Note: the PDK is modified. The flow below ran on ASAP7 with modified .lib files, in which the cells' delays, pin capacitances and power were randomly rescaled. The results are therefore not those of the original ASAP7. The other PDK files (.lef, .gds, wire RC) are unchanged.

==> src/rtl/bcd_conv_sched_pkg.sv <==
// bcd_conv_sched_pkg: FSM state encoding and BCD double-dabble constants
package bcd_conv_sched_pkg;
  typedef enum logic [1:0] {IDLE, LOAD, SHIFT, STORE} state_e;
  localparam int BCD_W = 16;
  localparam logic [3:0] NIB_THR = 4'd4;
  localparam logic [3:0] NIB_ADD = 4'd3;
endpackage

==> src/rtl/bcd_conv_sched_if.sv <==
// bcd_conv_sched_if: requester bus (req/bin_in in; ack/busy/done/done_ch/bcd_out out), master = requesters, slave = converter
interface bcd_conv_sched_if #(parameter int NCH = 4, parameter int W = 12);
  logic [NCH-1:0] req;
  logic [NCH*W-1:0] bin_in;
  logic [NCH-1:0] ack;
  logic busy;
  logic done;
  logic [2:0] done_ch;
  logic [NCH*16-1:0] bcd_out;
  modport master(output req, bin_in, input ack, busy, done, done_ch, bcd_out);
  modport slave(input req, bin_in, output ack, busy, done, done_ch, bcd_out);
endinterface

==> src/rtl/bcd_shift_core.sv <==
// bcd_shift_core: double-dabble datapath (load captures bin, step does one add-3/shift, bcd is the accumulator, last flags the final step)
module bcd_shift_core
  import bcd_conv_sched_pkg::*;
#(
  parameter int W = 12
) (
  input  logic             clk,
  input  logic             rst,
  input  logic             load,
  input  logic [W-1:0]     bin,
  input  logic             step,
  output logic [BCD_W-1:0] bcd,
  output logic             last
);
  localparam int CW = $clog2(W);
  logic [BCD_W-1:0] acc_q, adj;
  logic [W-1:0] bin_q;
  logic [CW-1:0] cnt_q;
  always_comb begin
    adj = '0;
    for (int n = 0; n < BCD_W / 4; n++)
      adj[n*4 +: 4] = acc_q[n*4 +: 4] > NIB_THR ? acc_q[n*4 +: 4] + NIB_ADD : acc_q[n*4 +: 4];
  end
  always_ff @(posedge clk)
    if (rst) begin
      acc_q <= '0;
      bin_q <= '0;
      cnt_q <= '0;
    end else if (load) begin
      acc_q <= '0;
      bin_q <= bin;
      cnt_q <= '0;
    end else if (step) begin
      acc_q <= {adj[BCD_W-2:0], bin_q[W-1]};
      bin_q <= bin_q << 1;
      cnt_q <= cnt_q + 1'b1;
    end
  assign bcd = acc_q;
  assign last = cnt_q == CW'(W - 1);
endmodule

==> src/rtl/bcd_conv_sched.sv <==
// bcd_conv_sched: round-robin scheduler sharing one binary-to-BCD converter across NCH channels (clk_100M, rst, bus slave)
module bcd_conv_sched
  import bcd_conv_sched_pkg::*;
#(
  parameter int NCH = 4,
  parameter int W   = 12
) (
  input logic           clk_100M,
  input logic           rst,
  bcd_conv_sched_if.slave bus
);
  state_e state_q;
  logic [2:0] ptr_q, gnt_q, gnt_d, done_ch_q;
  logic [NCH-1:0] ack_q;
  logic busy_q, done_q, core_last;
  logic [NCH*BCD_W-1:0] bcd_q;
  logic [BCD_W-1:0] core_bcd;
  always_comb begin
    gnt_d = ptr_q;
    for (int i = NCH - 1; i >= 0; i--)
      if (bus.req[(int'(ptr_q) + i) % NCH]) gnt_d = 3'((int'(ptr_q) + i) % NCH);
  end
  bcd_shift_core #(.W(W)) u_core (
    .clk  (clk_100M),
    .rst  (rst),
    .load (state_q == LOAD),
    .bin  (bus.bin_in[gnt_q*W +: W]),
    .step (state_q == SHIFT),
    .bcd  (core_bcd),
    .last (core_last)
  );
  always_ff @(posedge clk_100M)
    if (rst) begin
      state_q   <= IDLE;
      ptr_q     <= '0;
      gnt_q     <= '0;
      ack_q     <= '0;
      busy_q    <= 1'b0;
      done_q    <= 1'b0;
      done_ch_q <= '0;
      bcd_q     <= '0;
    end else begin
      ack_q  <= '0;
      done_q <= 1'b0;
      case (state_q)
        IDLE: if (|bus.req) begin
          gnt_q   <= gnt_d;
          ack_q   <= NCH'(1) << gnt_d;
          busy_q  <= 1'b1;
          state_q <= LOAD;
        end
        LOAD: state_q <= SHIFT;
        SHIFT: if (core_last) state_q <= STORE;
        STORE: begin
          bcd_q[gnt_q*BCD_W +: BCD_W] <= core_bcd;
          done_q    <= 1'b1;
          done_ch_q <= gnt_q;
          ptr_q     <= gnt_q == 3'(NCH - 1) ? 3'd0 : gnt_q + 3'd1;
          busy_q    <= 1'b0;
          state_q   <= IDLE;
        end
      endcase
    end
  assign bus.ack     = ack_q;
  assign bus.busy    = busy_q;
  assign bus.done    = done_q;
  assign bus.done_ch = done_ch_q;
  assign bus.bcd_out = bcd_q;
endmodule

==> src/flat_wrapper.sv <==
// flat-port wrapper written by rule: the top's interface ports become plain ports
module bcd_conv_sched_flat import bcd_conv_sched_pkg::*;
#(
  parameter int NCH = 4,
  parameter int W   = 12
)
  (clk_100M, rst, bus_req, bus_bin_in, bus_ack, bus_busy, bus_done, bus_done_ch, bus_bcd_out);
  bcd_conv_sched_if #(.NCH(NCH), .W(W)) bus_i ();
  input logic clk_100M;
  input logic rst;
  input wire logic [$bits(bus_i.req)-1:0] bus_req;
  input wire logic [$bits(bus_i.bin_in)-1:0] bus_bin_in;
  output wire logic [$bits(bus_i.ack)-1:0] bus_ack;
  output wire logic [$bits(bus_i.busy)-1:0] bus_busy;
  output wire logic [$bits(bus_i.done)-1:0] bus_done;
  output wire logic [$bits(bus_i.done_ch)-1:0] bus_done_ch;
  output wire logic [$bits(bus_i.bcd_out)-1:0] bus_bcd_out;
  assign bus_i.req = bus_req;
  assign bus_i.bin_in = bus_bin_in;
  assign bus_ack = bus_i.ack;
  assign bus_busy = bus_i.busy;
  assign bus_done = bus_i.done;
  assign bus_done_ch = bus_i.done_ch;
  assign bus_bcd_out = bus_i.bcd_out;
  bcd_conv_sched #(.NCH(NCH), .W(W)) u_core (.clk_100M(clk_100M), .rst(rst), .bus(bus_i));
endmodule
==> config.mk <==
export PLATFORM = asap7
export DESIGN_NAME = bcd_conv_sched_flat
export DESIGN_NICKNAME = d
export VERILOG_FILES = /design/src/rtl/bcd_conv_sched_pkg.sv /design/src/rtl/bcd_conv_sched_if.sv /design/src/rtl/bcd_shift_core.sv /design/src/rtl/bcd_conv_sched.sv /design/src/flat_wrapper.sv
export SDC_FILE = /design/constraint.sdc
export NUM_CORES = 1
export LEC_CHECK = 0
export BUFFER_PORTS_ARGS = -buffer_cell BUFx2_ASAP7_75t_R
export CORE_ASPECT_RATIO = 1.75
export CORE_MARGIN = 1.5
export CORE_UTILIZATION = 57
export CORNER = TC
export DETAILED_ROUTE_END_ITERATION = 16
export PLACE_DENSITY_LB_ADDON = 0.05
export SLEW_MARGIN = 40
export SYNTH_ARGS = -nofsm -noshare
export SYNTH_HDL_FRONTEND = slang
export SYNTH_HIERARCHICAL = 1
export SYNTH_MINIMUM_KEEP_SIZE = 0
export SYNTH_SLANG_ARGS = --single-unit
export TC_NLDM_LIB_FILES = /design/modified/asap7sc7p5t_AO_RVT_TT_nldm_211120.lib /design/modified/asap7sc7p5t_INVBUF_RVT_TT_nldm_220122.lib /design/modified/asap7sc7p5t_OA_RVT_TT_nldm_211120.lib /design/modified/asap7sc7p5t_SIMPLE_RVT_TT_nldm_211120.lib /design/modified/asap7sc7p5t_SEQ_RVT_TT_nldm_220123.lib
==> constraint.sdc <==
# times in ps, capacitances in fF
create_clock -name clk_100M -period 260 [get_ports clk_100M]
set_input_delay 39 -clock clk_100M [delete_from_list [all_inputs] [get_ports clk_100M]]
set_output_delay 39 -clock clk_100M [all_outputs]
set_load 1 [all_outputs]
==> asap7_excerpts/config.mk <==
# Some lines of asap7/config.mk
# The design's config.mk overrides what is set with ?=.
export DONT_USE_CELLS          = *x1p*_ASAP7* *xp*_ASAP7*
export DONT_USE_CELLS          += SDF* ICG*
export IO_PLACER_H             ?= M4
export IO_PLACER_V             ?= M5
export MIN_ROUTING_LAYER       ?= M2
export MIN_CLK_ROUTING_LAYER   ?= M4
export MAX_ROUTING_LAYER       ?= M7
==> asap7_excerpts/tech.lef <==
# Some lines of asap7/lef/asap7_tech_1x_201209.lef
LAYER M1
  TYPE ROUTING ;
  DIRECTION VERTICAL ;
  PITCH 0.036 ;
  WIDTH 0.018 ;
END M1
LAYER M2
  TYPE ROUTING ;
  DIRECTION HORIZONTAL ;
  WIDTH 0.018 ;
  PITCH 0.045 0.036 ;
END M2
LAYER M3
  TYPE ROUTING ;
  DIRECTION VERTICAL ;
  PITCH 0.036 ;
  WIDTH 0.018 ;
END M3
LAYER M4
  TYPE ROUTING ;
  DIRECTION HORIZONTAL ;
  PITCH 0.048 ;
  WIDTH 0.024 ;
END M4
LAYER M5
  TYPE ROUTING ;
  DIRECTION VERTICAL ;
  PITCH 0.048 ;
  WIDTH 0.024 ;
END M5
LAYER M6
  TYPE ROUTING ;
  DIRECTION HORIZONTAL ;
  PITCH 0.064 ;
  WIDTH 0.032 ;
END M6
LAYER M7
  TYPE ROUTING ;
  DIRECTION VERTICAL ;
  PITCH 0.064 ;
  WIDTH 0.032 ;
  TYPE ROUTING ;
  DIRECTION VERTICAL ;
END M7
# Some lines of asap7/lef/asap7sc7p5t_28_R_1x_220121a.lef
SITE asap7sc7p5t
  CLASS CORE ;
  SIZE 0.054 BY 0.270 ;
END asap7sc7p5t
==> asap7_excerpts/setRC.tcl <==
# Some lines of asap7/setRC.tcl
# Resistance in kohm and capacitance in fF, per um of wire. Final timing uses extracted values instead.
set_layer_rc -layer M2 -resistance 4.62311E-02 -capacitance 1.84542E-01
set_layer_rc -layer M3 -resistance 3.63251E-02 -capacitance 1.53955E-01
set_layer_rc -layer M4 -resistance 2.03083E-02 -capacitance 1.89434E-01
set_layer_rc -layer M5 -resistance 1.93005E-02 -capacitance 1.71593E-01
set_layer_rc -layer M6 -resistance 1.18619E-02 -capacitance 1.76146E-01
set_layer_rc -layer M7 -resistance 1.25311E-02 -capacitance 1.47030E-01
set_wire_rc -signal -resistance 3.23151E-02 -capacitance 1.73323E-01
set_wire_rc -clock -resistance 5.13971E-02 -capacitance 1.44549E-01
==> asap7_excerpts/modified/cells.lib <==
/* modified .lib: these are not the original PDK's values */
/* An excerpt, not the whole library; the values are the modified ones that the flow read. Cells:
   for some kinds of gate, the type with the most instances after synthesis of run 1. Some cells of
   the worst setup path after synthesis of run 1 are included. Delay tables are given for some arcs
   of that path, cut to the rows and columns near its slews and loads. Where several tables fit an
   arc's edges, the slowest sets its delay; tables that set no delay on this path are left out. The
   other tables are samples, cut to their first index points. Units and nominal conditions, the same
   in each file, are given once. Other cells, attributes and tables are omitted. */
/* /design/modified/asap7sc7p5t_AO_RVT_TT_nldm_211120.lib (modified) */
library (asap7sc7p5t_AO_RVT_TT_nldm_211120) {
  delay_model : table_lookup;
  capacitive_load_unit (1,ff);
  leakage_power_unit : "1pW";
  time_unit : "1ps";
  voltage_unit : "1V";
  nom_voltage : 0.7;
  lu_table_template (delay_template_7x7_x1) {
    variable_1 : input_net_transition;
    variable_2 : total_output_net_capacitance;
  }
  cell (AO21x1_ASAP7_75t_R) {
    area : 0.08748;
    leakage_power () {
      value : 174.72;
    }
    pin (Y) {
      direction : output;
      function : "(A1 * A2) + (B)";
      max_capacitance : 46.08;
      timing () {
        related_pin : "A1";
        timing_sense : positive_unate;
        timing_type : combinational;
        cell_rise (delay_template_7x7_x1) {
          index_1 ("5, 10, 20");
          index_2 ("0.72, 1.44");
          values ( \
            "14.4725, 17.3131", \
            "15.4342, 18.2734", \
            "17.2006, 20.0428" \
          );
        }
      }
    }
    pin (A1) {
      direction : input;
      capacitance : 0.511543;
    }
    pin (A2) {
      direction : input;
      capacitance : 0.524418;
    }
    pin (B) {
      direction : input;
      capacitance : 0.525078;
    }
  }
}
/* /design/modified/asap7sc7p5t_INVBUF_RVT_TT_nldm_220122.lib (modified) */
library (asap7sc7p5t_INVBUF_RVT_TT_nldm_211120) {
  lu_table_template (delay_template_7x7_x1) {
    variable_1 : input_net_transition;
    variable_2 : total_output_net_capacitance;
  }
  power_lut_template (power_template_7x7_x1) {
    variable_1 : input_transition_time;
    variable_2 : total_output_net_capacitance;
  }
  cell (BUFx6f_ASAP7_75t_R) {
    area : 0.1458;
    leakage_power () {
      value : 568.888;
    }
    pin (Y) {
      direction : output;
      function : "A";
      max_capacitance : 184.32;
      timing () {
        related_pin : "A";
        timing_sense : positive_unate;
        timing_type : combinational;
        cell_fall (delay_template_7x7_x1) {
          index_1 ("5, 10, 20, 40");
          index_2 ("2.88, 5.76, 11.52");
          values ( \
            "19.8197, 22.6304, 27.3301", \
            "22.1073, 24.9202, 29.6295", \
            "26.5755, 29.3486, 34.0584", \
            "34.0921, 37.0029, 41.8762" \
          );
        }
      }
      internal_power () {
        related_pin : "A";
        rise_power (power_template_7x7_x1) {
          index_1 ("5, 10, 20");
          index_2 ("2.88, 5.76");
          values ( \
            "0.360518, 0.376849", \
            "0.353096, 0.368254", \
            "0.3427, 0.355334" \
          );
        }
      }
    }
    pin (A) {
      direction : input;
      capacitance : 1.10664;
    }
  }
  cell (INVx1_ASAP7_75t_R) {
    area : 0.04374;
    leakage_power () {
      value : 54.2283;
    }
    pin (Y) {
      direction : output;
      function : "!A";
      max_capacitance : 46.08;
      timing () {
        related_pin : "A";
        timing_sense : negative_unate;
        timing_type : combinational;
        cell_rise (delay_template_7x7_x1) {
          index_1 ("5, 10, 20");
          index_2 ("0.72, 1.44");
          values ( \
            "6.00922, 8.56189", \
            "7.56844, 10.1058", \
            "10.0861, 13.2837" \
          );
        }
      }
    }
    pin (A) {
      direction : input;
      capacitance : 0.539337;
    }
  }
}
/* /design/modified/asap7sc7p5t_OA_RVT_TT_nldm_211120.lib (modified) */
library (asap7sc7p5t_OA_RVT_TT_nldm_211120) {
  lu_table_template (delay_template_7x7_x1) {
    variable_1 : input_net_transition;
    variable_2 : total_output_net_capacitance;
  }
  power_lut_template (power_template_7x7_x1) {
    variable_1 : input_transition_time;
    variable_2 : total_output_net_capacitance;
  }
  cell (OA211x2_ASAP7_75t_R) {
    area : 0.11664;
    leakage_power () {
      value : 307.385;
    }
    pin (Y) {
      direction : output;
      function : "(A1 * B * C) + (A2 * B * C)";
      max_capacitance : 92.16;
      timing () {
        related_pin : "B";
        timing_sense : positive_unate;
        timing_type : combinational;
        when : "(A1 * !A2 * C)";
        cell_rise (delay_template_7x7_x1) {
          index_1 ("5, 10, 20");
          index_2 ("1.44, 2.88");
          values ( \
            "20.4302, 23.5814", \
            "21.4013, 24.5492", \
            "23.2191, 26.3655" \
          );
        }
      }
      internal_power () {
        related_pin : "C";
        when : "(!A1 * A2 * B)";
        rise_power (power_template_7x7_x1) {
          index_1 ("5, 10");
          index_2 ("1.44, 2.88, 5.76");
          values ( \
            "0.140487, 0.145102, 0.150998", \
            "0.139016, 0.143734, 0.150035" \
          );
        }
      }
    }
    pin (A1) {
      direction : input;
      capacitance : 0.409997;
    }
    pin (A2) {
      direction : input;
      capacitance : 0.434203;
    }
    pin (B) {
      direction : input;
      capacitance : 0.330802;
    }
    pin (C) {
      direction : input;
      capacitance : 0.339741;
    }
  }
}
/* /design/modified/asap7sc7p5t_SIMPLE_RVT_TT_nldm_211120.lib (modified) */
library (asap7sc7p5t_SIMPLE_RVT_TT_nldm_211120) {
  lu_table_template (delay_template_7x7_x1) {
    variable_1 : input_net_transition;
    variable_2 : total_output_net_capacitance;
  }
  cell (AND2x2_ASAP7_75t_R) {
    area : 0.08748;
    leakage_power () {
      value : 155.777;
    }
    pin (Y) {
      direction : output;
      function : "(A * B)";
      max_capacitance : 92.16;
      timing () {
        related_pin : "A";
        timing_sense : positive_unate;
        timing_type : combinational;
        cell_rise (delay_template_7x7_x1) {
          index_1 ("5, 10, 20");
          index_2 ("1.44, 2.88");
          values ( \
            "13.1465, 15.5707", \
            "13.9659, 16.3828", \
            "15.5278, 17.9405" \
          );
        }
      }
    }
    pin (A) {
      direction : input;
      capacitance : 0.405994;
    }
    pin (B) {
      direction : input;
      capacitance : 0.44211;
    }
  }
  cell (NAND2x1_ASAP7_75t_R) {
    area : 0.08748;
    leakage_power () {
      value : 179.734;
    }
    pin (Y) {
      direction : output;
      function : "(!A) + (!B)";
      max_capacitance : 46.08;
      timing () {
        related_pin : "B";
        timing_sense : negative_unate;
        timing_type : combinational;
        cell_rise (delay_template_7x7_x1) {
          index_1 ("5, 10, 20");
          index_2 ("0.72, 1.44");
          values ( \
            "6.48263, 8.8416", \
            "7.82474, 10.1398", \
            "10.2475, 12.9205" \
          );
        }
      }
    }
    pin (A) {
      direction : input;
      capacitance : 0.712932;
    }
    pin (B) {
      direction : input;
      capacitance : 0.713038;
    }
  }
  cell (NOR2x1_ASAP7_75t_R) {
    area : 0.08748;
    leakage_power () {
      value : 128.839;
    }
    pin (Y) {
      direction : output;
      function : "(!A * !B)";
      max_capacitance : 46.08;
      timing () {
        related_pin : "A";
        timing_sense : negative_unate;
        timing_type : combinational;
        cell_rise (delay_template_7x7_x1) {
          index_1 ("5, 10, 20");
          index_2 ("0.72, 1.44");
          values ( \
            "7.88173, 10.2644", \
            "9.15863, 11.5601", \
            "11.186, 13.8582" \
          );
        }
      }
    }
    pin (A) {
      direction : input;
      capacitance : 0.690938;
    }
    pin (B) {
      direction : input;
      capacitance : 0.701854;
    }
  }
  cell (OR2x2_ASAP7_75t_R) {
    area : 0.08748;
    leakage_power () {
      value : 171.212;
    }
    pin (Y) {
      direction : output;
      function : "(A) + (B)";
      max_capacitance : 92.16;
      timing () {
        related_pin : "B";
        timing_sense : positive_unate;
        timing_type : combinational;
        cell_fall (delay_template_7x7_x1) {
          index_1 ("10, 20");
          index_2 ("1.44, 2.88, 5.76");
          values ( \
            "18.074, 20.6419, 24.9127", \
            "20.4913, 23.0596, 27.334" \
          );
        }
      }
    }
    pin (A) {
      direction : input;
      capacitance : 0.380038;
    }
    pin (B) {
      direction : input;
      capacitance : 0.390573;
    }
  }
  cell (XOR2x2_ASAP7_75t_R) {
    area : 0.16038;
    leakage_power () {
      value : 272.796;
    }
    pin (Y) {
      direction : output;
      function : "(A * !B) + (!A * B)";
      max_capacitance : 92.16;
      timing () {
        related_pin : "A";
        timing_sense : positive_unate;
        timing_type : combinational;
        when : "!B";
        cell_rise (delay_template_7x7_x1) {
          index_1 ("5, 10");
          index_2 ("1.44, 2.88, 5.76");
          values ( \
            "23.2933, 27.2437, 34.0141", \
            "24.5131, 28.4608, 35.2311" \
          );
        }
      }
    }
    pin (A) {
      direction : input;
      capacitance : 0.801128;
    }
    pin (B) {
      direction : input;
      capacitance : 0.845667;
    }
  }
}
/* /design/modified/asap7sc7p5t_SEQ_RVT_TT_nldm_220123.lib (modified) */
library (asap7sc7p5t_SEQ_RVT_TT_nldm_220123) {
  lu_table_template (delay_template_7x7) {
    variable_1 : input_net_transition;
    variable_2 : total_output_net_capacitance;
  }
  power_lut_template (passive_power_template_7x1) {
    variable_1 : input_transition_time;
  }
  cell (DFFHQNx1_ASAP7_75t_R) {
    area : 0.2916;
    leakage_power () {
      value : 450.285;
    }
    pin (QN) {
      direction : output;
      function : "IQN";
      max_capacitance : 46.08;
      timing () {
        related_pin : "CLK";
        timing_sense : non_unate;
        timing_type : rising_edge;
        cell_fall (delay_template_7x7) {
          index_1 ("5, 10");
          index_2 ("0.72, 1.44");
          values ( \
            "38.587, 43.0347", \
            "40.065, 44.5115" \
          );
        }
      }
    }
    pin (CLK) {
      direction : input;
      capacitance : 0.43201;
      internal_power () {
        when : "(!D * !QN)";
        fall_power (passive_power_template_7x1) {
          index_1 ("5, 10, 20");
          values ( \
            "0.372994, 0.370763, 0.366929" \
          );
        }
      }
    }
    pin (D) {
      direction : input;
      capacitance : 0.508528;
    }
    ff (IQN,IQNN) {
      clocked_on : "CLK";
      next_state : "!D";
    }
  }
}
(results with the modified .lib)
Word-level counts from Yosys, hierarchy flattened
Cells that the tools add are included.
{"block": "word_totals", "ff_bits": 113, "out_inout_bits": 73, "inputBits": 54, "word_cells": 87}
{"block": "classes", "n_mux": 29, "add_sub_neg": 10, "eq_ne": 7, "n_shift": 4, "reduce_logical": 12, "n_bitwise": 5, "n_mul": 1, "order_cmp": 8}
{"operator": "$bwmux 64", "n": 1}
{"operator": "$shift 16x34->64 const A", "n": 1}
{"operator": "$shiftx 16x34->64", "n": 1}
{"operator": "$shiftx 48x8->12", "n": 1}
{"operator": "$neg 7->34", "n": 1}
{"operator": "$mux 12", "n": 2}
{"operator": "$mux 3", "n": 6}
{"operator": "$gt 4x3->1 const B", "n": 4}
{"operator": "$add 4x2->4 const B", "n": 3}
{"operator": "$lt 3x4->1 const B", "n": 3}
{"operator": "$mux 4", "n": 3}
{"operator": "$mux 1", "n": 9}
{"operator": "$bmux 1 s2", "n": 4}
{"operator": "$pmux 2 s4", "n": 1}
{"operator": "$reduce_or 2->1", "n": 4}
{"operator": "$reduce_and 2->1", "n": 3}
{"operator": "$mul 3x2->5 const B", "n": 1}
{"operator": "$add 2x2->2 const B", "n": 2}
{"operator": "$add 4x1->4 const B", "n": 1}
{"operator": "$eq 2x2->1 const B", "n": 2}
{"operator": "$eq 4x4->1 const B", "n": 1}
{"operator": "$mux 2", "n": 2}
{"operator": "$ne 2x1->1 const B", "n": 2}
{"operator": "$reduce_bool 2->1", "n": 2}
{"operator": "13 further kinds", "n": 16}

Depth between registers and ports, before layout
Gate-level depths: netlist of run 1.
{"block": "depth", "depth_word": 11, "depth_mapped": 8, "depth_no_buf": 6}

Cells and area by module
The synthesis of run 1 kept the hierarchy.
{"module": "bcd_conv_sched", "area_per_inst_um2": 66.426, "n_inst": 1, "cells_each": 531}
{"module": "bcd_shift_core", "area_per_inst_um2": 25.646, "n_inst": 1, "cells_each": 212}

Worst setup path after synthesis of run 1
Ideal clock, no wire load.
{"block": "synth_timing", "path_kind": "flip-flop to flip-flop", "startpoint": "register u_core.state_q[0]", "endpoint": "register u_core.bcd_q[19], in the netlist u_core/bus.bcd_out[19]", "path_buffers": 4, "stages_incl_launch_ff": 9, "arrival_time_ps": 227.5, "path_slack_ps": 20.7, "t_required_ps": 248.2, "synth_period_minus_slack_ps": 239.3, "path_cell_list": "DFFHQNx1 > BUFx6f > OR2x2 > BUFx6f > OR4x2 > BUFx6f > NAND2x1 > OA211x2 > BUFx6f"}
{"block": "synth_between", "elab_chain_cells": 1}
{"element": "from (decl)", "line_no": "bcd_conv_sched.sv:12", "source": "state_e state_q;"}
{"element": "from (signal assigned)", "line_no": "bcd_conv_sched.sv:34", "source": "state_q <= IDLE;"}
{"element": "from (signal assigned)", "line_no": "bcd_conv_sched.sv:50", "source": "state_q <= LOAD;"}
{"element": "from (signal assigned)", "line_no": "bcd_conv_sched.sv:52", "source": "LOAD: state_q <= SHIFT;"}
{"element": "$eq 2x2->1", "line_no": "bcd_conv_sched.sv:45", "source": "case (state_q)"}
{"element": "to (signal, indexed assignment)", "line_no": "bcd_conv_sched.sv:55", "source": "bcd_q[gnt_q*BCD_W +: BCD_W] <= core_bcd;"}
{"element": "to (decl)", "line_no": "bcd_conv_sched.sv:16", "source": "logic [NCH*BCD_W-1:0] bcd_q;"}
Every way passes these cells.
A chain may end at the register's enable or synchronous reset.

Worst setup path after layout of run 1
{"block": "layout_timing", "startpoint": "register u_core.state_q[1]", "endpoint": "register u_core.u_core.cnt_q[3]"}
{"block": "layout_between", "elab_chain_cells": 2, "word_cells_on_any_way": 3}
{"element": "$eq 2x1->1", "line_no": "bcd_conv_sched.sv:26", "source": ".load (state_q == LOAD),"}
{"element": "$reduce_or 2->1 (no source line)"}
{"element": "to (signal assigned)", "line_no": "bcd_shift_core.sv:36", "source": "cnt_q <= cnt_q + 1'b1;"}
{"element": "to (decl)", "line_no": "bcd_shift_core.sv:18", "source": "logic [CW-1:0] cnt_q;"}
Several ways; a longest one is shown, not always the timed one.

The excerpt's cells in the synthesized netlist of run 1
{"lib_cell": "INVx1", "n": 114, "area_um2": 4.986}
{"lib_cell": "DFFHQNx1", "n": 112, "area_um2": 32.659}
{"lib_cell": "OA211x2", "n": 98, "area_um2": 11.431}
{"lib_cell": "NAND2x1", "n": 89, "area_um2": 7.786}
{"lib_cell": "BUFx6f", "n": 82, "area_um2": 11.956}
{"lib_cell": "AO21x1", "n": 49, "area_um2": 4.287}
{"lib_cell": "AND2x2", "n": 42, "area_um2": 3.674}
{"lib_cell": "NOR2x1", "n": 22, "area_um2": 1.925}
{"lib_cell": "OR2x2", "n": 14, "area_um2": 1.225}
{"lib_cell": "XOR2x2", "n": 1, "area_um2": 0.160}
{"lib_cell": "types not in the excerpt (25)", "n": 120, "area_um2": 11.985}
{"lib_cell": "all cells", "n": 743, "area_um2": 92.073}

Cell delays on the worst setup path before layout of run 1
Ideal clock, no wire load.
{"block": "synth_path_start", "path_kind": "flip-flop to flip-flop", "launch_clock_arrival_ps": 0.0}
{"lib_cell": "DFFHQNx1", "pins": "CLK->QN", "edges": "rise->fall", "input_transition_ps": 0.0, "fanout": 1, "output_load_fF": 1.11, "arc_delay_ps": 39.5, "out_arrival_ps": 39.5}
{"lib_cell": "BUFx6f", "pins": "A->Y", "edges": "fall->fall", "input_transition_ps": 18.8, "fanout": 8, "output_load_fF": 4.51, "arc_delay_ps": 27.6, "out_arrival_ps": 67.1}
{"lib_cell": "OR2x2", "pins": "B->Y", "edges": "fall->fall", "input_transition_ps": 12.4, "fanout": 1, "output_load_fF": 1.11, "arc_delay_ps": 18.1, "out_arrival_ps": 85.2}
{"lib_cell": "BUFx6f", "pins": "A->Y", "edges": "fall->fall", "input_transition_ps": 8.0, "fanout": 8, "output_load_fF": 4.02, "arc_delay_ps": 22.3, "out_arrival_ps": 107.4}
{"lib_cell": "OR4x2", "pins": "D->Y", "edges": "fall->fall", "input_transition_ps": 11.6, "fanout": 5, "output_load_fF": 4.75, "arc_delay_ps": 42.2, "out_arrival_ps": 149.7}
{"lib_cell": "BUFx6f", "pins": "A->Y", "edges": "fall->fall", "input_transition_ps": 21.8, "fanout": 10, "output_load_fF": 7.13, "arc_delay_ps": 31.2, "out_arrival_ps": 180.8}
{"lib_cell": "NAND2x1", "pins": "B->Y", "edges": "fall->rise", "input_transition_ps": 16.2, "fanout": 1, "output_load_fF": 0.33, "arc_delay_ps": 8.0, "out_arrival_ps": 188.8}
{"lib_cell": "OA211x2", "pins": "B->Y", "edges": "rise->rise", "input_transition_ps": 9.7, "fanout": 1, "output_load_fF": 1.11, "arc_delay_ps": 20.6, "out_arrival_ps": 209.4}
{"lib_cell": "BUFx6f", "pins": "A->Y", "edges": "rise->rise", "input_transition_ps": 10.0, "fanout": 1, "output_load_fF": 0.51, "arc_delay_ps": 18.1, "out_arrival_ps": 227.5}
{"block": "synth_path_end", "arrival_time_ps": 227.5, "t_required_ps": 248.2, "path_slack_ps": 20.7}

(results with the modified .lib)
==> results of run 1 <==
## Yosys cell counts, types with 2 or more instances
cell type  instances
INVx2              2
INVx1            114
OR4x2              4
AO21x1            49
OR3x1             10
BUFx3              3
OR4x1              3
AND3x1             8
AO22x1             2
NOR2x1            22
DFFHQNx1         112
AND2x2            42
OR2x2             14
OA21x2             6
BUFx6f            82
NAND2x1           89
OA211x2           98
OAI21x1            2
AND4x1             5
BUFx2             41
AO32x1             5
AOI21x1           13
AOI211x1           5
## metrics by stage
step	hold slack (ps)	setup WS [ps]	std cells	power, uW
after floorplan	35.1	20.7	743	553
after global placement	48.1	45.5	873	558
after detailed placement	49.4	41.1	873	560
after CTS	0.791	32.3	895	833
after global routing	0.759	23.9	896	858
final	5.29	30.5	896	828
## cell type report
cell class              count  share of cell area (%)
clock buffers              10                    1.44
clock inverters             6                    1.77
inverters                 116                    5.43
multi-input cells         387                    41.4
flip-flops and latches    112                    34.8
well taps                 122                    3.79
repair buffers            143                    11.4
## power by group through the flow
stage	Clock [uW]	Combinational [uW]	Sequential [uW]
6_report	282	176	369
4_1_cts	286	178	369
5_1_grt	299	189	370
3_5_place_dp	0	176	384
3_3_place_gp	0	174	384
2_1_floorplan	0	172	382
## flip-flops by register name, indices dropped and copies added (netlist names), 3 cells and up
signal and cells:
u_core/bus.bcd_out 64, u_core/u_core/bcd 16, u_core/u_core/bin_q 12, u_core/bus.ack 4, u_core/u_core/cnt_q 4, u_core/bus.done_ch 3
u_core/gnt_q 3
## routing by layer
layer / global-route usage (%) / vias up
M5: 1.89 / 0
M7: 0 / -
M6: 0 / 0
M3: 18.6 / 267
M2: 15.2 / 3003
M4: 3.31 / 52
M1: - / 2398
## worst reg2reg max path: cells and delay by family (launching register included)
| kind | cells | stage delay, ps |
|---|---|---|
| XOR/XNOR | 1 | 35 |
| flip-flops | 1 | 66 |
| AND/OR/NAND/NOR | 3 | 74 |
| buffers and inverters | 2 | 45 |
## cell families (layout without fill, tap and decap cells)
kind of cell,Yosys count,in the layout
XOR/XNOR,1,1
buffers and inverters,244,275
AO/OA/AOI/OAI,187,187
AND/OR/NAND/NOR,199,199
flip-flops,112,112
## worst paths after layout
| path | from | to | slack, ps | cells past startpoint |
|---|---|---|---|---|
| min | bus_bin_in[16] | u_core/u_core/bin_q[4] | 5 | 5 |
| min reg2reg | u_core/bus.done_ch[0] | u_core/bus.done_ch[0] | 48 | 1 |
| max | u_core/state_q[1] | u_core/u_core/cnt_q[3] | 30 | 6 |
| max reg2reg | u_core/state_q[1] | u_core/u_core/cnt_q[3] | 30 | 6 |
==> results.tsv, run 1 <==
metric	value	unit
crit path buf inv count	2	
Starting Density	58.5	%
Worst VDD drop	3510	uV
Post-synth ARST share	0	%
CTS buffer count	9	
post-synth top area share	35.5	%
# diodes	0	
Tmin final	230	ps
P&R area growth vs syn	1.98	%
Clk pwr share	34.1	%
most common cell after layout, fill and taps aside	BUFx2	
sw power	296	uW
XOR/XNOR Fraction of Synth Area	0.174	%
vias per cell	6.38	
Mapped Nets	797	
Worst Tran Pin Value	91.2	ps
die area	250	um2
DR WL M4	135	um
vias in the first global route	5497	
cell area after placement	90.4	um2
Post-Syn Area per Cell	0.124	um2
P per Cell Area	8820	nW/um2
GPL Wtd Cong	0.526	
DRC	0	
hold buffers post-CTS	6	
Root Buffer	BUFx4	
# rows	61	
warnings from Yosys	34	
Hold Path Class	in -> reg	
Final Hold Fails	0	
register area	32.7	um2
CP max-delay cell	DFFHQNx1	
Worst setup EP type	flip-flop	
H-Tree Depth	3	
Worst-Skew Late Latency	87	ps
worst path required time	336	ps
Adder-Cell Fraction of Synth Area	0	%
post-DR wirelength/cell	1.87	um
Clock Sinks	112	
largest net degree at the start of global routing	40	
clk slew on worst S/H paths	42	ps
setup violators final	0	
WL final	1680	um
max_cap viols	0	
hpwl dp	1290	um
skew final	8.00	ps
Critical Path AT	306	ps
Seq/Total Area, Yosys	35.5	%
Mapped Cells	743	
share of layout cells above drive strength 1	42.6	%
largest family of logic cells by synthesized area	compound AO/OA/AOI/OAI gates	
kind of critical path	reg -> reg	
clock buffer depth	2	
ANT nets after route	0	
Ports	127	
Synth area leader	DFFHQNx1	
grt total ovfl	0	
synthesis-stage register bit count	112	
status	finished clean	
initial DRC count	150	
Finished Core Util	59.6	%
M3 wire length	899	um
die height	19.8	um
Sw Share	35.7	%
most frequent cells in the layout	133 x BUFx2, 114 x INVx1, 112 x DFFHQNx1	
Comb power frac	21.3	%
setup bufs post-CTS	0	
fmax	4360	MHz
Synth cell types	35	
Post-layout nets	823	
Compound-Gate Fraction of Synth Area	22.7	%
Port Buffers	126	
all-layer global routing usage	8.09	%
fin crit share	88.3	%
crit-path cells	INVx1 > AND2x2 > INVx2 > OR4x1 > XOR2x2 > AND2x2	
RSZ-0062 raised after global routing	false	
max layer used	M5	
Leakage	0.147	uW
internal power	532	uW
CTS tree	done	
Max-slew headroom	71.5	%
area of the multi-input gates	38.9	um2
CP delay by family, top	simple AND/OR/NAND/NOR gates	
CTS resizes	0	
sequential share of power	44.6	%
Setup TNS Final	0	ps
Post-Synthesis Cell Area	92.1	um2
Die X	12.6	um
Slew Limit Fails	0	
Main synth FF type	DFFHQNx1	
largest stage delay on the critical path	66	ps
post-route M2 wirelength	599	um
drt pass-1 iters	4	
synth top area cells	DFFHQNx1 35%, BUFx6f 13%, OA211x2 12%	
total core area	157	um2
Critical Path Most Common Cell	AND2x2	
vias after detailed routing	5720	
startpoint types	flip-flop	
Final Cell Area	93.9	um2
post-synthesis simple-gate area fraction	19.3	%
Critical Path Fanout Max	19	
first-pass GRT wire length	2680	um
fillers	900	
Power figures use the tool's default switching activity.
==> inputs of run 2 (changes only) <==
--- a/config.mk
+++ b/config.mk
@@ -11,6 +11,7 @@
 export CORE_UTILIZATION = 57
 export CORNER = TC
 export DETAILED_ROUTE_END_ITERATION = 16
+export MAX_ROUTING_LAYER = M5
 export PLACE_DENSITY_LB_ADDON = 0.05
 export SLEW_MARGIN = 40
 export SYNTH_ARGS = -nofsm -noshare
(results with the modified .lib)
==> run 2 against run 1 <==
Compared with the run above: core utilization down 0.31 points; fmax up 0.85%; setup slack better by 1.9 ps; sequential power about the same; cell area down 0.51%; largest cell class unchanged; die area unchanged; register-to-register slack better by 2 ps; critical path type unchanged; critical path depth unchanged.
==> results.tsv, run 2 (synthesized netlist as in run 1, its figures left out) <==
metric	value	unit	change
status	finished clean		
area of the multi-input gates	38.9	um2	unchanged
Final Hold Fails	0		unchanged
GPL Wtd Cong	0.554		+5.3%
H-Tree Depth	3		unchanged
Ports	127		unchanged
Comb power frac	22.0	%	+0.7 points
Max-slew headroom	70.5	%	-1.0 points
CTS buffer count	9		unchanged
max_cap viols	0		unchanged
drt pass-1 iters	3		-1
Critical Path AT	305	ps	about the same
placed cells	873		unchanged
Worst Tran Pin Value	94.6	ps	+3.31 ps
ANT nets after route	0		unchanged
Critical Path Fanout Max	19		unchanged
skew final	7.63	ps	-0.370 ps
Reg2Reg Depth	6		unchanged
Post-layout nets	823		unchanged
share of layout cells above drive strength 1	42.6	%	unchanged
sw power	290	uW	-2.0%
Largest register FFs	64		unchanged
DRC	0		unchanged
post-route M2 wirelength	623	um	+4.0%
Final Cell Area	93.4	um2	-0.51%
Hold Path Class	in -> reg		
grt total ovfl	0		unchanged
WL final	1660	um	-0.72%
Worst Setup EP	u_core/u_core/cnt_q[3]		
Leakage	0.146	uW	-0.48%
die height	19.8	um	unchanged
die area	250	um2	unchanged
vias per cell	6.40		+0.26%
first-pass GRT wire length	2660	um	-0.78%
M3 wire length	877	um	-2.4%
post-DR wirelength/cell	1.86	um	-0.72%
Finished Core Util	59.3	%	-0.31 points
DR WL M4	109	um	-19%
Die X	12.6	um	unchanged
initial DRC count	97		-35%
Starting Density	58.5	%	unchanged
Slew Limit Fails	0		unchanged
Worst Setup SP	u_core/state_q[1]		
non-filler cells in the finished layout	896		unchanged
clk slew on worst S/H paths	41	ps	about the same
vias after detailed routing	5735		+0.26%
Worst VDD drop	2960	uV	-16%
sequential share of power	45.8	%	+1.2 points
fillers	906		+0.67%
setup violators final	0		unchanged
Overall Power	804	uW	-2.9%
HP Start	bus_bin_in[16]		
Sw Share	36.0	%	+0.32 points
most common cell after layout, fill and taps aside	BUFx2		
fin crit share	87.5	%	-0.74 points
cell area after placement	90.4	um2	unchanged
hpwl dp	1280	um	-0.35%
P&R area growth vs syn	1.46	%	
Clk pwr share	32.2	%	-1.9 points
r2r setup slk	32	ps	+2 ps
clock buffer depth	2		unchanged
largest net degree at the start of global routing	40		unchanged
internal power	514	uW	-3.4%
Setup TNS Final	0	ps	unchanged
Worst setup EP type	flip-flop		
worst path required time	338	ps	+2 ps
Root Buffer	BUFx4		
kind of critical path	reg -> reg		
RSZ-0062 raised after global routing	false		
register area	32.7	um2	unchanged
fmax	4390	MHz	+0.85%
RR Startpoint	u_core/state_q[1]		
Tmin final	228	ps	-1.93 ps
# diodes	0		unchanged
total core area	157	um2	unchanged
max layer used	M5		
r2r endpoint	u_core/u_core/cnt_q[3]		
P per Cell Area	8610	nW/um2	-2.4%
CTS tree	done		
Worst-Skew Late Latency	87	ps	about the same
vias in the first global route	5597		+1.8%
Clock Sinks	112		unchanged
startpoint types	flip-flop		
all-layer global routing usage	10.5	%	+2.4 points
most frequent cells in the layout	133 x BUFx2, 114 x INVx1, 112 x DFFHQNx1		
CTS resizes	0		unchanged
Port Buffers	126		unchanged
# rows	61		unchanged
-- run 2: changes by cell type in the layout (fill, tap and decap cells not counted) --
| cell | change |
|---|---|
| CKINVDCx10 | -1 |
| INVx5 | +1 |
| BUFx24 | -1 |
| BUFx10 | +1 |
-- run 2: worst min-delay path by stage --
stage | depth (start not counted) | to | slack (ps)
2_1_floorplan | 1 | u_core/bus.done_ch[0] | 35
3_3_place_gp | 1 | u_core/bus.done_ch[0] | 48
3_5_place_dp | 1 | u_core/bus.done_ch[0] | 48
4_1_cts | 4 | u_core/bus.ack[1] | 3
5_1_grt | 5 | u_core/u_core/bin_q[4] | 2
6_report | 5 | u_core/u_core/bin_q[4] | 6
-- run 2: worst max-delay path: stages, from the launching register on --
cell and delay [ps]:
DFFHQNx1 65, INVx1 19, AND2x2 22, INVx2 25, OR4x1 35, XOR2x2 35, AND2x2 12
-- run 2: timing repair --
item	4_1_cts	5_1_grt
hold endpoints to repair	7	1
setup buffers	0	0
hold buffers	6	1
-- run 2: metrics by stage --
step / worst slack [ps] / hold WS [ps]
6_report: 32.4 / 5.60
5_1_grt: 24.5 / 1.82
4_1_cts: 34.6 / 2.67
3_5_place_dp: 42.5 / 47.8
3_3_place_gp: 45.5 / 48.1
2_1_floorplan: 20.7 / 35.1
-- run 2: metal layers --
metal,vias to the layer above,GRT usage (%)
M1,2398,-
M2,3041,16.0
M3,247,17.9
M4,49,2.63
M5,0,2.32
M6,0,-
M7,-,-
-- run 2: cell type report --
| cell class | count | area share (%) |
|---|---|---|
| sequential | 112 | 35.0 |
| tap | 122 | 3.81 |
| clock buffer | 10 | 1.20 |
| timing repair buffer | 143 | 11.4 |
| inverter | 116 | 5.46 |
| multi-input combinational | 387 | 41.6 |
| clock inverter | 6 | 1.51 |
-- run 2: power by group through the flow --
stage	logic (uW)	clock network (uW)	registers, uW
CTS	178	262	369
finish	177	259	369
global placement	174	0	384
global route	189	275	370
detailed placement	176	0	384
floorplan	172	0	382
==> inputs of run 3 (changes only) <==
--- a/config.mk
+++ b/config.mk
@@ -13,6 +13,7 @@
 export DETAILED_ROUTE_END_ITERATION = 16
 export MAX_ROUTING_LAYER = M5
 export PLACE_DENSITY_LB_ADDON = 0.05
+export REMOVE_ABC_BUFFERS = 1
 export SLEW_MARGIN = 40
 export SYNTH_ARGS = -nofsm -noshare
 export SYNTH_HDL_FRONTEND = slang
(results with the modified .lib)
==> run 3 against run 2 <==
Compared with the run above: sequential power barely moved; clock skew fell by 1.8 ps; via count fell by 0.65%; setup slack got worse by 11 ps; combinational power barely moved; worst hold slack improved by 2.7 ps; sequential share of layout area barely moved; clock power rose by 3%; highest routed layer unchanged.
==> results.tsv, run 3 (synthesized netlist as in run 1, its figures left out) <==
metric	value	unit	change
status	finished clean		
WL final	1560	um	-6.0%
Max-slew headroom	67.4	%	-3.0 points
non-filler cells in the finished layout	895		-0.11%
Worst VDD drop	3270	uV	+10%
startpoint types	flip-flop		
RSZ-0062 raised after global routing	false		
vias per cell	6.37		-0.53%
crit-path cells	INVx1 > AND2x2 > INVx2 > OR4x1 > XOR2x2 > AND2x2		
drt pass-1 iters	4		+1
r2r endpoint	u_core/u_core/cnt_q[3]		
Worst Tran Pin Value	104	ps	+9.75 ps
kind of critical path	reg -> reg		
# rows	61		unchanged
end of the worst hold path	u_core/u_core/bin_q[5]		
die height	19.8	um	unchanged
Die X	12.6	um	unchanged
cell area after placement	90.4	um2	unchanged
CTS tree	done		
largest stage delay on the critical path	64	ps	about the same
Leakage	0.147	uW	+0.38%
share of layout cells above drive strength 1	42.6	%	-0.074 points
worst slack, placed	32.9	ps	-9.57 ps
global routing M3 resource utilization	16.9	%	-0.98 points
Clock Sinks	112		unchanged
total core area	157	um2	unchanged
vias in the first global route	5576		-0.38%
clock buffer depth	2		unchanged
setup bufs post-CTS	0		unchanged
most frequent cells in the layout	132 x BUFx2, 114 x INVx1, 112 x DFFHQNx1		
all-layer global routing usage	9.82	%	-0.64 points
CTS resizes	0		unchanged
Slew Limit Fails	0		unchanged
max_cap viols	0		unchanged
ANT nets after route	0		unchanged
Root Buffer	BUFx4		
Setup TNS Final	0	ps	unchanged
M2 Usage GRT	14.7	%	-1.3 points
largest net degree at the start of global routing	44		+10%
Final Hold Fails	0		unchanged
grt total ovfl	0		unchanged
RR Startpoint	u_core/state_q[1]		
CP max-delay cell	DFFHQNx1		
Hold Path Class	in -> reg		
vias after detailed routing	5698		-0.65%
clk slew on worst S/H paths	39	ps	-2 ps
Final WS setup	21.4	ps	-11.0 ps
Tmin final	239	ps	+11.0 ps
most common cell after layout, fill and taps aside	BUFx2		
P&R area growth vs syn	1.41	%	about the same
Worst-Skew Late Latency	84	ps	-3 ps
fmax	4190	MHz	-4.6%
DRC	0		unchanged
CTS buffer count	9		unchanged
busiest grt layer	M3		
Port Buffers	126		unchanged
Largest register FFs	64		unchanged
Critical Path Fanout Max	19		unchanged
post-DR wirelength/cell	1.75	um	-5.9%
Starting Density	58.5	%	unchanged
hold path depth	5		unchanged
initial DRC count	142		+46%
hpwl dp	1190	um	-7.4%
HP Start	bus_bin_in[17]		
global-route M4 utilization	2.11	%	-0.52 points
Critical Path AT	311	ps	+6 ps
Reg2Reg Depth	6		unchanged
Worst setup EP type	flip-flop		
# diodes	0		unchanged
die area	250	um2	unchanged
placed cells	873		unchanged
Final Cell Area	93.4	um2	about the same
Overall Power	811	uW	+0.84%
GPL Wtd Cong	0.539		-2.7%
fin crit share	91.8	%	+4.2 points
skew final	5.85	ps	-1.78 ps
r2r setup slk	21	ps	-11 ps
H-Tree Depth	3		unchanged
setup violators final	0		unchanged
Ports	127		unchanged
first-pass GRT wire length	2550	um	-4.1%
Post-layout nets	822		-0.12%
P per Cell Area	8680	nW/um2	+0.89%
Critical Path Most Common Cell	AND2x2		
worst path required time	333	ps	-5 ps
==> run 3: worst max path at each step <==
| stage | from | end | slack, ps | depth (start not counted) |
|---|---|---|---|---|
| floorplan | u_core/gnt_q[0] | u_core/bus.bcd_out[0] | -19 | 4 |
| global placement | u_core/state_q[1] | u_core/u_core/cnt_q[3] | 37 | 6 |
| detailed placement | u_core/state_q[1] | u_core/u_core/cnt_q[3] | 33 | 6 |
| CTS | u_core/state_q[1] | u_core/u_core/cnt_q[3] | 23 | 6 |
| global route | u_core/state_q[1] | u_core/u_core/cnt_q[3] | 14 | 6 |
| finish | u_core/state_q[1] | u_core/u_core/cnt_q[3] | 21 | 6 |
==> run 3: final cells by class <==
type                       instances  area, um2
clock inverter                     4      0.889
sequential                       112       32.7
multi-input combinational        387       38.9
clock buffer                      12       1.68
fill                             935       64.0
tap                              122       3.56
inverter                         116       5.10
timing repair buffer             142       10.6
==> run 3: layer usage <==
metal | vias up | share of wire (%) | wire length, um
M1 | 2396 | - | -
M2 | 2981 | 37 | 576
M3 | 244 | 52 | 820
M4 | 77 | 5.5 | 86
M5 | 0 | 5.1 | 80
M6 | 0 | 0 | 0
M7 | - | 0 | 0
==> run 3: metrics by stage <==
stage / util [%] / hold WS, ps
global placement: 57.4 / 48.2
finish: 59.3 / 8.27
floorplan: - / 34.3
global route: 59.3 / 3.51
CTS: 59.3 / 5.36
detailed placement: 57.4 / 49.0
==> run 3: timing repair <==
| item | in CTS | in global routing |
|---|---|---|
| hold buffers | 6 | 0 |
| endpoints found under the setup margin | 0 | 0 |
| endpoints found under the hold margin | 24 | 0 |
==> run 3: worst max-delay path: cells and delay by family, from the launching register on <==
| kind | cells | cell delay, ps |
|---|---|---|
| buf+inv | 2 | 51 |
| xor+xnor | 1 | 35 |
| simple gates | 3 | 75 |
| flops | 1 | 64 |
==> run 3: report_power, final <==
group | total [uW] | internal (uW) | switching (uW) | leakage (uW)
Clock | 267 | 99.5 | 167 | 0.00374
Combinational | 175 | 86.1 | 89.1 | 0.0947
Sequential | 369 | 352 | 16.6 | 0.0483
